==> config.mk <==
export PLATFORM = ihp-sg13g2
export DESIGN_NAME = axi_wr_arbiter_2to1
export DESIGN_NICKNAME = d
export VERILOG_FILES = /design/src/rtl/axi_wr_arbiter_2to1.sv
export SDC_FILE = /design/constraint.sdc
export NUM_CORES = 1
export LEC_CHECK = 0
export ABC_AREA = 1
export BUFFER_PORTS_ARGS = -buffer_cell sg13g2_buf_2
export CAP_MARGIN = 20
export CORE_MARGIN = 20
export CORE_UTILIZATION = 33
export DETAILED_ROUTE_END_ITERATION = 10
export PLACE_DENSITY = 0.8
export SLEW_MARGIN = 20
export SYNTH_ARGS = -nofsm -noshare
export SYNTH_HDL_FRONTEND = slang
export SYNTH_SLANG_ARGS = --single-unit
==> constraint.sdc <==
create_clock -name AXI_ACLK -period 1.45 [get_ports AXI_ACLK]
set_input_delay 0.145 -clock AXI_ACLK [delete_from_list [all_inputs] [get_ports AXI_ACLK]]
set_output_delay 0.145 -clock AXI_ACLK [all_outputs]
set_load 0.05 [all_outputs]
==> src/rtl/axi_wr_arbiter_2to1.sv <==
// ---------------------------------------------------------------------------
// axi_wr_arbiter_2to1
//
// Round-robin arbiter that lets two AXI4-Lite write masters share one
// write-only AXI4-Lite slave. Only one write is in flight at a time. The
// read channels do not pass through this block.
//
// Ports
//   AXI_ACLK, AXI_ARESETN          clock, asynchronous active-low reset
//   S_AW* / S_W* / S_B*            two requester ports, packed; requester n
//                                  occupies slice n of each vector
//                                  (S_BRESP: bits [2n+1:2n])
//   M_AW* / M_W* / M_B*            single master port towards the slave
//
// Flow: IDLE picks a requester (round-robin on a tie) -> XFER forwards AW and
// W, each completing independently -> RESP holds B routing until the response
// handshake. When the response handshake lands in the same cycle as the last
// AW/W handshake, RESP is skipped.
// ---------------------------------------------------------------------------
module axi_wr_arbiter_2to1 #(
    parameter int AXI_AWIDTH = 32,
    parameter int AXI_DWIDTH = 32
) (
    input  logic                        AXI_ACLK,
    input  logic                        AXI_ARESETN,

    input  logic [2*AXI_AWIDTH-1:0]     S_AWADDR,
    input  logic [1:0]                  S_AWVALID,
    output logic [1:0]                  S_AWREADY,
    input  logic [2*AXI_DWIDTH-1:0]     S_WDATA,
    input  logic [2*(AXI_DWIDTH/8)-1:0] S_WSTRB,
    input  logic [1:0]                  S_WVALID,
    output logic [1:0]                  S_WREADY,
    output logic [3:0]                  S_BRESP,
    output logic [1:0]                  S_BVALID,
    input  logic [1:0]                  S_BREADY,

    output logic [AXI_AWIDTH-1:0]       M_AWADDR,
    output logic                        M_AWVALID,
    input  logic                        M_AWREADY,
    output logic [AXI_DWIDTH-1:0]       M_WDATA,
    output logic [AXI_DWIDTH/8-1:0]     M_WSTRB,
    output logic                        M_WVALID,
    input  logic                        M_WREADY,
    input  logic [1:0]                  M_BRESP,
    input  logic                        M_BVALID,
    output logic                        M_BREADY
);

    localparam int SW = AXI_DWIDTH / 8;

    typedef enum logic [1:0] {
        IDLE = 2'd0,
        XFER = 2'd1,
        RESP = 2'd2
    } state_t;

    state_t state;
    logic   grant;       // index of the requester currently being served
    logic   last_grant;  // requester served most recently; loses the next tie
    logic   aw_done;
    logic   w_done;

    logic       in_xfer;
    logic       in_resp;
    logic       aw_hs;
    logic       w_hs;
    logic       aw_all;
    logic       w_all;
    logic       b_route;
    logic       b_hs;
    logic [1:0] req;

    // aw_all/w_all count a handshake completing this cycle, so B routing can
    // open in the same cycle as the final AW or W handshake.
    always_comb begin
        in_xfer = (state == XFER);
        in_resp = (state == RESP);
        aw_hs   = in_xfer & S_AWVALID[grant] & ~aw_done & M_AWREADY;
        w_hs    = in_xfer & S_WVALID[grant]  & ~w_done  & M_WREADY;
        aw_all  = aw_done | aw_hs;
        w_all   = w_done  | w_hs;
        b_route = in_resp | (in_xfer & aw_all & w_all);
        b_hs    = b_route & M_BVALID & S_BREADY[grant];
        req     = S_AWVALID & S_WVALID;
    end

    // Outputs depend only on registered state plus pass-through channel
    // signals. The reset state is IDLE, so every output is 0 while reset is
    // asserted.
    always_comb begin
        M_AWADDR  = '0;
        M_WDATA   = '0;
        M_WSTRB   = '0;
        M_AWVALID = 1'b0;
        M_WVALID  = 1'b0;
        M_BREADY  = 1'b0;
        S_AWREADY = 2'b00;
        S_WREADY  = 2'b00;
        S_BVALID  = 2'b00;
        S_BRESP   = 4'h0;
        if (in_xfer) begin
            M_AWADDR  = grant ? S_AWADDR[2*AXI_AWIDTH-1:AXI_AWIDTH] : S_AWADDR[AXI_AWIDTH-1:0];
            M_WDATA   = grant ? S_WDATA[2*AXI_DWIDTH-1:AXI_DWIDTH]  : S_WDATA[AXI_DWIDTH-1:0];
            M_WSTRB   = grant ? S_WSTRB[2*SW-1:SW]                  : S_WSTRB[SW-1:0];
            M_AWVALID = S_AWVALID[grant] & ~aw_done;
            M_WVALID  = S_WVALID[grant]  & ~w_done;
            S_AWREADY[grant] = M_AWREADY & ~aw_done;
            S_WREADY[grant]  = M_WREADY  & ~w_done;
        end
        if (b_route) begin
            M_BREADY        = S_BREADY[grant];
            S_BVALID[grant] = M_BVALID;
            if (grant) begin
                S_BRESP[3:2] = M_BRESP;
            end else begin
                S_BRESP[1:0] = M_BRESP;
            end
        end
    end

    // last_grant resets to 1 so requester 0 wins the first tie after reset.
    always_ff @(posedge AXI_ACLK or negedge AXI_ARESETN) begin
        if (!AXI_ARESETN) begin
            state      <= IDLE;
            grant      <= 1'b0;
            last_grant <= 1'b1;
            aw_done    <= 1'b0;
            w_done     <= 1'b0;
        end else begin
            case (state)
                IDLE: begin
                    aw_done <= 1'b0;
                    w_done  <= 1'b0;
                    if (req != 2'b00) begin
                        grant <= (req == 2'b11) ? ~last_grant : req[1];
                        state <= XFER;
                    end
                end
                XFER: begin
                    if (aw_all && w_all) begin
                        aw_done <= 1'b0;
                        w_done  <= 1'b0;
                        if (b_hs) begin
                            last_grant <= grant;
                            state      <= IDLE;
                        end else begin
                            state <= RESP;
                        end
                    end else begin
                        aw_done <= aw_all;
                        w_done  <= w_all;
                    end
                end
                RESP: begin
                    if (b_hs) begin
                        last_grant <= grant;
                        state      <= IDLE;
                    end
                end
                default: begin
                    state <= IDLE;
                end
            endcase
        end
    end

endmodule
; Yosys cells after proc, flatten, opt, wreduce, memory -nomap -nowiden
; Index checks and enable logic that the tools add are counted.
[word_totals]
ff_bits = 6
latch_bits = 0
ramBits = 0
romBits = 0
in_bits = 149
out_inout_bits = 81
elab_cells = 82
memories = 0
[op_classes]
add_sub_neg = 0
multipliers = 0
div = 0
magnitude_cmp = 2
eq_ne = 6
shifts = 0
n_mux = 36
bitwise = 24
reduce_logical = 9
[op_table]
columns = op, count
row1 = two-way mux 32 bit, 4
row2 = two-way mux 2 bit, 9
row3 = two-way mux 1 bit, 15
row4 = bitwise AND 1 bit, 14
row5 = two-way mux 4 bit, 3
row6 = bitwise AND 2 bit, 4
row7 = one-hot mux 1 bit (2 select lines), 3
row8 = one-hot mux 2 bit (3 select lines), 1
row9 = nonzero test 2 bit, 3
row10 = == test 2 bit (second input constant), 2
row11 = != test 2 x 1 -> 1 bit (second input constant), 2
row12 = AND reduction 2 bit, 2
row13 = inverter 1 bit, 3
row14 = bitwise OR 1 bit, 3
row15 = AND reduction 3 bit, 1
row16 = == test 2 x 1 -> 1 bit (second input constant), 1
row17 = logical AND 1 bit, 2
row18 = logical NOT 2 bit, 1
row19 = < comparator 1 x 2 -> 1 bit (second input constant), 1
row20 = != test 2 bit (second input constant), 1
row21 = demux 1 bit (select 1 bit), 1
row22 = greater-or-equal comparator 1 bit (second input constant), 1

; Logic depth before layout (Yosys ltp)
; Gate-level depths: netlist (run 1).
[depth]
depth_word = 14
depth_mapped = 13
depth_no_buf = 12

; Worst setup path after synthesis (run 1)
; OpenSTA, ideal clock, no wires.
[synth_path]
path_kind = register -> output
start = register state[1]
end = output port S_BRESP[0]
arrival_time_ns = 1.154
t_required_ns = 1.305
slack_ns = 0.151
stages_incl_launch_ff = 13
path_buffers = 1
path_cell_list = dfrbpq_1 inv_4 nand2_2 nor2_2 buf_2 nand2_2 nand2_1 nand2_1 nand2_1 nand3_1 nand2_2 nand2_1 nor2_1
[synth_between]
elab_chain_len = 9
elab_cells_between_ends = 14
classes_between = eq/ne: 2 / mux: 1 / bitwise: 11
[synth_lines]
columns = item, line
row1 = "start, declared", 58  ; state_t state;
row2 = "start signal, assigned", 125  ; state <= IDLE;
row3 = "start signal, assigned", 137  ; state <= XFER;
row4 = "start signal, assigned", 146  ; state <= IDLE;
row5 = == test 2 x 1 -> 1 bit, 77  ; in_xfer = (state == XFER);
row6 = bitwise AND 1 bit (3 in series), 79  ; aw_hs = in_xfer & S_AWVALID[grant] & ~aw_done & M_AWREADY;
row7 = bitwise OR 1 bit, 81  ; aw_all = aw_done | aw_hs;
row8 = bitwise AND 1 bit (2 in series), 83  ; b_route = in_resp | (in_xfer & aw_all & w_all);
row9 = bitwise OR 1 bit (*), 83
row10 = two-way mux 4 bit (*), 111  ; if (b_route) begin
row11 = "end, declared", 34  ; output logic [3:0] S_BRESP,
; Mark *: on every way between the ends. The rest lies on a longest branch, timed or not.

; Worst setup path after layout (run 1)
; Ends and elaborated chain as after synthesis.

==> load_flow_metrics.sql, run 1 <==
INSERT INTO impl_metrics (metric_group, metric, value, unit) VALUES
('status', 'status', 'finished clean', ''),
('route', 'detailroute.wirelength.metal3', '5330', 'um'),
('sta', 'rsz0062_at_grt', 'true', ''),
('clocking', 'tritoncts', 'done', ''),
('sta', 'maxClockFrequency', '707', 'MHz'),
('job', 'cap_violations', '0', ''),
('clocking', 'clk-insertion-delay-late', '0.16', 'ns'),
('clocking', 'hold_buffers', '0', ''),
('placement', 'numPortBuffers', '229', ''),
('power', 'worst_ir_drop_vdd', '27100', 'uV'),
('route', 'postRouteAntennaNets', '0', ''),
('worst_hold_path', 'hold_class', 'in2reg', ''),
('route', 'dr_wl_metal4', '260', 'um'),
('synth', 'synth_top_cell_area_share', '27.2', '%'),
('power', 'fin_total_pwr', '4870', 'uW'),
('route', 'firstDrtPassIters', '4', ''),
('sta', 'post-route-period-util', '97.6', '%'),
('worst_hold_path', 'hp-start', 'S_BREADY[0]', ''),
('synth', 'synth_cells', '293', ''),
('clocking', 'number_of_buffers_added_by_the_clock_tree_synthesis_step', '3', ''),
('route', 'drc', '0', ''),
('sta', 'setup_slack', '0.0354', 'ns'),
('finish', 'area_growth', '98.4', '%'),
('placement', 'dp_slack', '0.189', 'ns'),
('worst_setup_path', 'crit_path_end_kind', 'output port', ''),
('global_route', 'antenna_found_initial', '0', ''),
('global_route', 'global_route_wire_length_before_repair', '17600', 'um'),
('global_route', 'grt-ovfl-total', '0', ''),
('clocking', 'clock_path_buffers', '2', ''),
('sta', 'finalHoldWorstSlack', '0.175', 'ns'),
('synth', 'distinct_cells_synth', '17', ''),
('worst_setup_path', 'worst_ep_arrival_time', '1.27', 'ns'),
('die', 'taps', '0', ''),
('worst_setup_path', 'required_time_reported_for_the_critical_path_endpoint', '1.31', 'ns'),
('route', 'wl_metal2', '7390', 'um'),
('die', 'die-height', '126', 'um'),
('power', 'sequentialPowerShare', '8.3', '%'),
('sta', 'fin_skew', '0.000722', 'ns'),
('worst_hold_path', 'holdPathStages', '3', ''),
('sta', 'finalCriticalPeriod', '1.41', 'ns'),
('die', 'effective_utilization_at_floorplan', '34.3', '%'),
('worst_setup_path', 'path_class', 'reg2out', ''),
('global_route', 'grtUsageTotal', '10.2', '%'),
('synth', 'syn_area_per_cell', '8.32', 'sq um'),
('clocking', 'htreeDepth', '1', ''),
('placement', 'dp_hpwl', '11500', 'um'),
('sta', 'final_hold_viol_count', '0', ''),
('die', 'row_count', '22', ''),
('synth', 'post_synth_instance_area', '2440', 'sq um'),
('synth', 'synth_top_area_cell', 'o21ai_1', ''),
('synth', 'most_frequently_used_cell_type_in_the_post_synthesis_netlist', 'nand2_1', ''),
('sta', 'timing.final.setup_violations', '0', ''),
('synth', 'synth_fp_nets', '442', ''),
('worst_setup_path', 'worst-path-max-fanout', '5', ''),
('worst_setup_path', 'number_of_cells_traversed_by_the_worst_register_to_register_path', '12', ''),
('power', 'clock_power_share', '2.4', '%'),
('route', 'vias', '2594', ''),
('finish', 'diodes', '0', ''),
('worst_setup_path', 'worstSetupStartpointType', 'register', ''),
('power', 'power.density_cell_area', '1010', 'nW/um^2'),
('die', 'die-area', '15900', 'sq um'),
('clocking', 'cts_root_buf', 'buf_4', ''),
('sta', 'fanout_violations', '0', ''),
('sta', 'slew-limit-headroom', '92.1', '%'),
('route', 'wl', '13000', 'um'),
('worst_setup_path', 'worstReg2RegStart', 'state[1]', ''),
('synth', 'synth_commonest_cells', 'nand2_1, inv_1, o21ai_1', ''),
('power', 'logic_pwr_share', '89.3', '%'),
('placement', 'place_congestion', '0.619', ''),
('power', 'p_sw', '3260', 'uW'),
('synth', 'yosys_warnings', '1', '');
worst max-delay path: stages (launching register included):
cell and delay (ns):
dfrbpq_2 0.21, inv_4 0.03, nand2_2 0.05, nor2_1 0.08, nand2_1 0.09, nand2_1 0.07, nand2_2 0.05, nand2_2 0.04
nand3_1 0.11, nand2_2 0.10, nand2_2 0.08, nor2_2 0.08, buf_8 0.11
area by class of cell:
| type | instances | area (sq um) | share of cell area [%] |
|---|---|---|---|
| Clock buffer | 3 | 43.5 | 0.900 |
| Inverter | 82 | 459 | 9.49 |
| Multi-Input combinational cell | 189 | 1590 | 32.9 |
| Sequential cell | 6 | 299 | 6.19 |
| Timing Repair Buffer | 263 | 2440 | 50.5 |
metal layers:
layer | track usage (%) | up-vias | share of wire, %
Metal1 | - | 1377 | -
Metal2 | 27.1 | 1156 | 57
Metal3 | 15.3 | 61 | 41
Metal4 | 0 | 0 | 2.0
Metal5 | 0 | - | 0
metrics by stage:
step                      setup TNS, ns  cells  instance area [sq um]  util (%)
after detailed placement              0    533                   4590      64.6
final                                 0    543                   4840      68.1
after global routing             -0.394    543                   4840      68.1
after floorplan                       0    293                   2440         -
after CTS                             0    536                   4630      65.2
after global placement                0    533                   4590      64.6
kinds of logic after synthesis:
logic type,synth area share (%)
AOI/OAI and AO/OA,28.6
buffers and inverters,24.3
DFF,12.1
and+or+nand+nor,35.0
placed cells by master, fill, tap and decap left out:
cell type / instances
buf_2: 229
inv_1: 79
nand3_1: 5
inv_4: 2
nor3_1: 4
and2_1: 1
a21oi_1: 4
nand2_1: 84
buf_4: 6
nor2_2: 8
buf_1: 25
inv_2: 1
o21ai_1: 73
dfrbpq_1: 3
nand2_2: 8
buf_8: 6
nand4_1: 1
nor2_1: 1
dfrbpq_2: 3
power by group through the flow:
stage | Combinational (uW) | Sequential [uW] | Clock [uW]
global route | 4600 | 411 | 127
global placement | 4160 | 393 | 0
CTS | 4210 | 395 | 118
finish | 4350 | 402 | 119
floorplan | 2900 | 374 | 0
detailed placement | 4200 | 398 | 0
state kept, by name (all words and copies together) (netlist names):
| register | count |
|---|---|
| state | 2 |
| w_done | 1 |
| aw_done | 1 |
| grant | 1 |
| last_grant | 1 |
repair_timing:
item                       4_1_cts  5_1_grt
setup endpoints to repair        0       59
hold endpoints to repair         0        0
setup buffers                    0        7
gates resized for setup          0       35
worst paths after layout:
kind                              end  slack, ns
setup / recovery           S_BRESP[0]       0.04
max in group asynchronous     aw_done       1.21
hold reg to reg            last_grant       0.29
min in group asynchronous       grant       0.22
setup reg to reg             state[1]       0.22
hold / removal             last_grant       0.17
Power figures use the tool's default switching activity.
==> run 2: changes to the inputs <==
--- a/config.mk
+++ b/config.mk
@@ -13,2 +13,3 @@
 export DETAILED_ROUTE_END_ITERATION = 10
+export MAX_ROUTING_LAYER = Metal4
 export PLACE_DENSITY = 0.8
--- a/constraint.sdc
+++ b/constraint.sdc
@@ -3,2 +3,2 @@
 set_output_delay 0.145 -clock AXI_ACLK [all_outputs]
-set_load 0.05 [all_outputs]
+set_load 0.005 [all_outputs]
==> load_flow_metrics.sql, run 2 (same netlist as run 1, synthesis figures left out) <==
INSERT INTO impl_metrics (metric_group, metric, value, unit) VALUES
('status', 'status', 'finished clean', ''),
('route', 'wl_metal2', '7160', 'um'),
('die', 'floorplan.io_pins', '230', ''),
('route', 'routedWlPerCell', '23.2', 'um'),
('sta', 'timing.final.setup_violations', '0', ''),
('worst_setup_path', 'worst_ep_arrival_time', '1.23', 'ns'),
('clocking', 'number_of_buffers_added_by_the_clock_tree_synthesis_step', '3', ''),
('clocking', 'clkTransAtPathRegs', '0.03', 'ns'),
('worst_setup_path', 'required_time_reported_for_the_critical_path_endpoint', '1.31', 'ns'),
('die', 'floorplan_core_area', '7110', 'sq um'),
('route', 'firstDrtPassIters', '4', ''),
('sta', 'maxClockFrequency', '726', 'MHz'),
('placement', 'numPortBuffers', '229', ''),
('finish', 'layout_commonest_cell', 'buf_2', ''),
('sta', 'final_hold_viol_count', '0', ''),
('sta', 'post-route-period-util', '95.0', '%'),
('finish', 'number_of_flip_flops_in_the_largest_register', '2', ''),
('sta', 'slew-limit-headroom', '93.1', '%'),
('power', 'leakage', '0.177', 'uW'),
('job', 'cap_violations', '0', ''),
('global_route', 'grt_pass1_vias', '2378', ''),
('die', 'die-area', '15900', 'sq um'),
('die', 'row_count', '22', ''),
('finish', 'finalInstanceArea', '4720', 'sq um'),
('sta', 'fanout_violations', '0', ''),
('sta', 'rsz0062_at_grt', 'true', ''),
('die', 'die-height', '126', 'um'),
('clocking', 'clk-insertion-delay-late', '0.16', 'ns'),
('clocking', 'clock_path_buffers', '2', ''),
('sta', 'finalMaxSlewViolations', '0', ''),
('sta', 'finalCriticalPeriod', '1.38', 'ns'),
('sta', 'fin_skew', '0.000688', 'ns'),
('sta', 'tightestPinTransition', '0.173', 'ns'),
('global_route', 'antenna_found_initial', '0', ''),
('clocking', 'tritoncts', 'done', ''),
('finish', 'fraction_of_layout_instances_using_a_drive_strength_above_1', '46.8', '%'),
('worst_hold_path', 'hold_class', 'in2reg', ''),
('sta', 'finalHoldWorstSlack', '0.175', 'ns'),
('clocking', 'cts_root_buf', 'buf_4', ''),
('global_route', 'global_route_wire_length_before_repair', '17400', 'um'),
('finish', 'diodes', '0', ''),
('placement', 'dp_slack', '0.183', 'ns'),
('route', 'vias', '2483', ''),
('worst_setup_path', 'crit_path_end_kind', 'output port', ''),
('die', 'taps', '0', ''),
('route', 'dr_wl_metal4', '105', 'um'),
('sta', 'setup_slack', '0.0725', 'ns'),
('placement', 'place_congestion', '0.788', ''),
('die', 'effective_utilization_at_floorplan', '34.3', '%'),
('placement', 'place.detailed.instances', '533', ''),
('route', 'drt_iter0_markers', '112', ''),
('die', 'die_w', '126', 'um'),
('global_route', 'grtUsageTotal', '14.0', '%'),
('placement', 'dp_hpwl', '11500', 'um'),
('worst_setup_path', 'worst-path-max-fanout', '6', ''),
('route', 'postRouteAntennaNets', '0', ''),
('global_route', 'grt-ovfl-total', '0', ''),
('finish', 'fillCellCount', '444', ''),
('finish', 'max_flop_register', 'state', ''),
('clocking', 'clock_sink_count', '6', ''),
('power', 'power.density_cell_area', '624', 'nW/um^2'),
('finish', 'area_growth', '93.5', '%'),
('finish', 'layout.cells.non_filler', '543', ''),
('route', 'vias_per_cell', '4.57', ''),
('worst_setup_path', 'path_class', 'reg2out', ''),
('clocking', 'htreeDepth', '1', ''),
('placement', 'placed_area', '4580', 'sq um'),
('global_route', 'grt_max_degree', '9', ''),
('finish', 'fin_nets', '694', ''),
('worst_setup_path', 'worstSetupStartpointType', 'register', ''),
('finish', 'layout_common_cells', 'buf_2, nand2_1, inv_1', ''),
('power', 'worst_ir_drop_vdd', '12200', 'uV'),
('route', 'detailroute.wirelength.metal3', '5330', 'um'),
('route', 'drc', '0', ''),
('route', 'wl', '12600', 'um');
-- run 2: cell count changes in the layout (fill, tap and decap cells not counted) --
cell / change
nor2_2: -5
nor2_1: +5
nand2_2: +3
buf_1: +7
buf_2: +1
buf_4: -2
nand2_1: -3
buf_8: -6
-- run 2: worst max-delay path: stages, from the launching register on --
cell	delay, ns
dfrbpq_2	0.21
inv_4	0.03
nand2_2	0.05
nor2_2	0.11
nand2_2	0.09
nand2_2	0.04
nand2_2	0.05
nand2_2	0.04
nand3_1	0.12
nand2_2	0.11
nand2_2	0.08
nor2_1	0.06
buf_2	0.08
-- run 2: cell type report --
type                            instances  area [sq um]  share of cell area, %
Clock buffer                            3          43.5                  0.923
Inverter                               82           459                   9.73
Multi-Input combinational cell        189          1580                   33.6
Sequential cell                         6           299                   6.34
Timing Repair Buffer                  263          2330                   49.4
-- run 2: per-layer routing --
layer | share of wire (%) | vias up | GRT usage (%)
Metal4 | 0.83 | 0 | 0
Metal1 | - | 1382 | -
Metal2 | 57 | 1073 | 26.2
Metal3 | 42 | 28 | 15.3
Metal5 | 0 | - | -
-- run 2: worst paths after layout --
check / from / end / slack [ns] / cells past startpoint
min in group asynchronous: AXI_ARESETN / state[0] / 0.22 / 1
max reg2reg: state[1] / last_grant / 0.25 / 12
max in group asynchronous: AXI_ARESETN / w_done / 1.21 / 1
min: S_BREADY[0] / last_grant / 0.17 / 3
min reg2reg: last_grant / last_grant / 0.29 / 2
max: state[1] / S_BRESP[2] / 0.07 / 12
-- run 2: power by group --
group          internal, uW  switching, uW
Clock                  75.3           40.0
Sequential              342           58.0
Combinational          1090           1330
Total                  1510           1430
-- run 2: through the flow --
| step | TNS [ns] | utilization, % | power [uW] |
|---|---|---|---|
| finish | 0 | 66.4 | 2940 |
| global route | -0.224 | 66.4 | 3220 |
| detailed placement | 0 | 64.5 | 2750 |
| CTS | 0 | 65.1 | 2880 |
| global placement | 0 | 64.5 | 2720 |
| floorplan | 0 | - | 1470 |
-- run 2: timing repair --
| item | in CTS | in global routing |
|---|---|---|
| hold buffers | 0 | 0 |
| endpoints found under the setup margin | 0 | 45 |
| resized for setup | 0 | 13 |
| setup buffers | 0 | 7 |
==> run 3: changes to the inputs <==
- ABC_AREA: 1 -> not set
- CORE_UTILIZATION: 33 -> 31
==> load_flow_metrics.sql, run 3 <==
INSERT INTO impl_metrics (metric_group, metric, value, unit) VALUES
('finish', 'footprint_of_the_multi_input_gates', '1270', 'sq um'),
('global_route', 'antenna_found_initial', '0', ''),
('worst_setup_path', 'worst_ep_arrival_time', '1.26', 'ns'),
('sta', 'final_hold_viol_count', '0', ''),
('global_route', 'grt_max_degree', '9', ''),
('synth', 'yosys_warnings', '1', ''),
('job', 'cap_violations', '0', ''),
('die', 'die_w', '123', 'um'),
('clocking', 'clkTransAtPathRegs', '0.03', 'ns'),
('worst_setup_path', 'regToRegEndpoint', 'last_grant', ''),
('die', 'die-area', '15100', 'sq um'),
('synth', 'most_frequently_used_cell_type_in_the_post_synthesis_netlist', 'a22oi_1', ''),
('finish', 'fillCellCount', '398', ''),
('route', 'vias', '2407', ''),
('finish', 'diodes', '0', ''),
('clocking', 'number_of_buffers_added_by_the_clock_tree_synthesis_step', '3', ''),
('worst_hold_path', 'hold_class', 'in2reg', ''),
('sta', 'finalMaxSlewViolations', '0', ''),
('finish', 'layout_common_cells', 'buf_2, a22oi_1, inv_1', ''),
('synth', 'distinct_cells_synth', '20', ''),
('synth', 'yosys_most_used_dff', 'dfrbpq_1', ''),
('route', 'drt_iter0_markers', '140', ''),
('global_route', 'global_route_wire_length_before_repair', '17400', 'um'),
('die', 'die-height', '123', 'um'),
('synth', 'synth_cells', '220', ''),
('worst_setup_path', 'worstSetupStartpointType', 'register', ''),
('worst_setup_path', 'worstReg2RegStart', 'state[0]', ''),
('sta', 'fin_skew', '0.00143', 'ns'),
('synth', 'synth_top_cell_area_share', '37.8', '%'),
('sta', 'tightestPinTransition', '0.214', 'ns'),
('worst_setup_path', 'number_of_cells_traversed_by_the_worst_register_to_register_path', '7', ''),
('die', 'taps', '0', ''),
('die', 'row_count', '21', ''),
('finish', 'fin_nets', '622', ''),
('power', 'fin_total_pwr', '3000', 'uW'),
('power', 'clock_power_share', '3.9', '%'),
('clocking', 'hold_buffers', '0', ''),
('clocking', 'clk-insertion-delay-late', '0.16', 'ns'),
('sta', 'post-route-period-util', '96.8', '%'),
('sta', 'setup_slack', '0.0458', 'ns'),
('clocking', 'clock_path_buffers', '2', ''),
('synth', 'ys_top_cells_by_area', 'a22oi_1, inv_1, dfrbpq_1', ''),
('clocking', 'htreeDepth', '1', ''),
('power', 'worst_ir_drop_vdd', '6680', 'uV'),
('worst_setup_path', 'rrSetupSlack', '0.20', 'ns'),
('placement', 'dp_hpwl', '11300', 'um'),
('global_route', 'grt-ovfl-total', '0', ''),
('route', 'routedWlPerCell', '26.8', 'um'),
('clocking', 'cts_root_buf', 'buf_4', ''),
('synth', 'yosys.stat.chipArea', '2130', 'sq um'),
('clocking', 'clock_sink_count', '6', ''),
('finish', 'number_of_flip_flops_in_the_largest_register', '2', ''),
('die', 'floorplan.io_pins', '230', ''),
('placement', 'numPortBuffers', '229', ''),
('status', 'status', 'finished clean', ''),
('finish', 'seqCellArea', '296', 'sq um'),
('worst_setup_path', 'critical-path-top-cell-by-count', 'buf_2', ''),
('global_route', 'grtUsageTotal', '14.8', '%'),
('synth', 'post_synth_instance_area', '2130', 'sq um'),
('synth', 'synth_top_area_cell', 'a22oi_1', ''),
('route', 'vias_per_cell', '5.11', ''),
('placement', 'place.detailed.instances', '461', ''),
('sta', 'slew-limit-headroom', '91.4', '%'),
('worst_setup_path', 'path_class', 'reg2out', ''),
('route', 'postRouteAntennaNets', '0', ''),
('global_route', 'grt_pass1_vias', '2268', ''),
('worst_hold_path', 'holdPathStages', '3', ''),
('power', 'power.density_cell_area', '686', 'nW/um^2'),
('finish', 'layout.cells.non_filler', '471', ''),
('sta', 'fanout_violations', '0', ''),
('route', 'wl', '12600', 'um'),
('sta', 'timing.final.setup_violations', '0', ''),
('worst_setup_path', 'worst-path-max-fanout', '7', ''),
('die', 'effective_utilization_at_floorplan', '32.5', '%'),
('worst_setup_path', 'crit_chain', 'nor2b_2, nand3_1, a221oi_1, buf_2, nand2_1, nor2_1, buf_2', ''),
('finish', 'fraction_of_layout_instances_using_a_drive_strength_above_1', '53.1', '%'),
('placement', 'dp_slack', '0.131', 'ns'),
('worst_setup_path', 'max_stage_delay', '0.21', 'ns'),
('sta', 'maxClockFrequency', '712', 'MHz'),
('sta', 'totalNegativeSetupSlack', '0', 'ns'),
('placement', 'place_congestion', '0.873', ''),
('synth', 'synth_fp_nets', '369', ''),
('sta', 'finalCriticalPeriod', '1.40', 'ns'),
('synth', 'synth-seq-area-share', '13.8', '%'),
('synth', 'syn_area_per_cell', '9.67', 'sq um'),
('worst_setup_path', 'required_time_reported_for_the_critical_path_endpoint', '1.31', 'ns'),
('synth', 'synth.ff_latch_count', '6', ''),
('clocking', 'tritoncts', 'done', ''),
('power', 'logic_pwr_share', '84.6', '%'),
('die', 'floorplan_core_area', '6550', 'sq um'),
('finish', 'area_growth', '106', '%'),
('finish', 'max_flop_register', 'state', ''),
('worst_setup_path', 'beginning_of_the_critical_path', 'state[0]', ''),
('power', 'leakage', '0.163', 'uW'),
('power', 'fraction_of_power_spent_switching_nets', '46.3', '%'),
('route', 'drc', '0', ''),
('worst_setup_path', 'cp-endpoint', 'S_BRESP[1]', ''),
('power', 'sequentialPowerShare', '11.4', '%'),
('worst_setup_path', 'critical-path-slowest-cell', 'dfrbpq_1', ''),
('worst_setup_path', 'crit_path_end_kind', 'output port', ''),
('power', 'power.internal', '1610', 'uW'),
('route', 'firstDrtPassIters', '4', ''),
('finish', 'layout_commonest_cell', 'buf_2', ''),
('synth', 'synth_commonest_cells', 'a22oi_1, inv_1, buf_1, nor2_1, nand2_1', ''),
('power', 'p_sw', '1390', 'uW');
run 3: how the worst min path moves through the flow:
stage	startpoint	endpoint	slack (ns)
after floorplan	AXI_ARESETN	aw_done	0.24
after global placement	last_grant	last_grant	0.30
after detailed placement	last_grant	grant	0.30
after CTS	S_BREADY[0]	last_grant	0.18
after global routing	S_BREADY[0]	last_grant	0.18
final	S_BREADY[0]	last_grant	0.18
run 3: final cells by class:
type                       count  area share (%)
clock buffer                   3           0.994
timing repair buffer         266            54.1
sequential                     6            6.75
multi-input combinational    123            29.1
inverter                      73            9.11
run 3: critical path, delay by kind of cell, from the launching register on:
family	cells	cell delay [ns]
flip-flops	1	0.21
buffers and inverters	2	0.24
AO/OA/AOI/OAI	1	0.19
AND/OR/NAND/NOR	4	0.45
run 3: per-layer routing:
metal	GRT usage, %	vias to the layer above	wire, um
Metal5	-	-	0
Metal2	26.4	1077	6410
Metal4	0	0	362
Metal3	17.3	76	5840
Metal1	-	1254	-
run 3: cells by family after synthesis:
| logic type | synth area share (%) |
|---|---|
| DFF | 13.8 |
| buffers and inverters | 26.7 |
| muxes | 2.65 |
| and+or+nand+nor | 15.7 |
| AOI/OAI and AO/OA | 41.1 |
run 3: power groups by stage:
| stage | clock network [uW] | registers (uW) | logic [uW] |
|---|---|---|---|
| 2_1_floorplan | 0 | 324 | 1230 |
| 3_3_place_gp | 0 | 337 | 2420 |
| 3_5_place_dp | 0 | 337 | 2450 |
| 4_1_cts | 118 | 336 | 2470 |
| 5_1_grt | 123 | 347 | 2790 |
| 6_report | 118 | 344 | 2540 |
run 3: timing repair:
| item | in CTS | in global routing |
|---|---|---|
| gates resized for setup | 2 | 12 |
| setup buffers | 0 | 7 |
| pin swaps | 0 | 3 |
| setup endpoints to repair | 32 | 62 |
| gates cloned | 0 | 0 |
run 3: metrics by stage:
step                util (%)  hold slack [ns]  cell area [sq um]
floorplan                  -            0.242               2130
global placement        65.0            0.301               4260
detailed placement      65.0            0.305               4260
CTS                     65.7            0.180               4310
global route            66.8            0.184               4380
finish                  66.8            0.183               4380
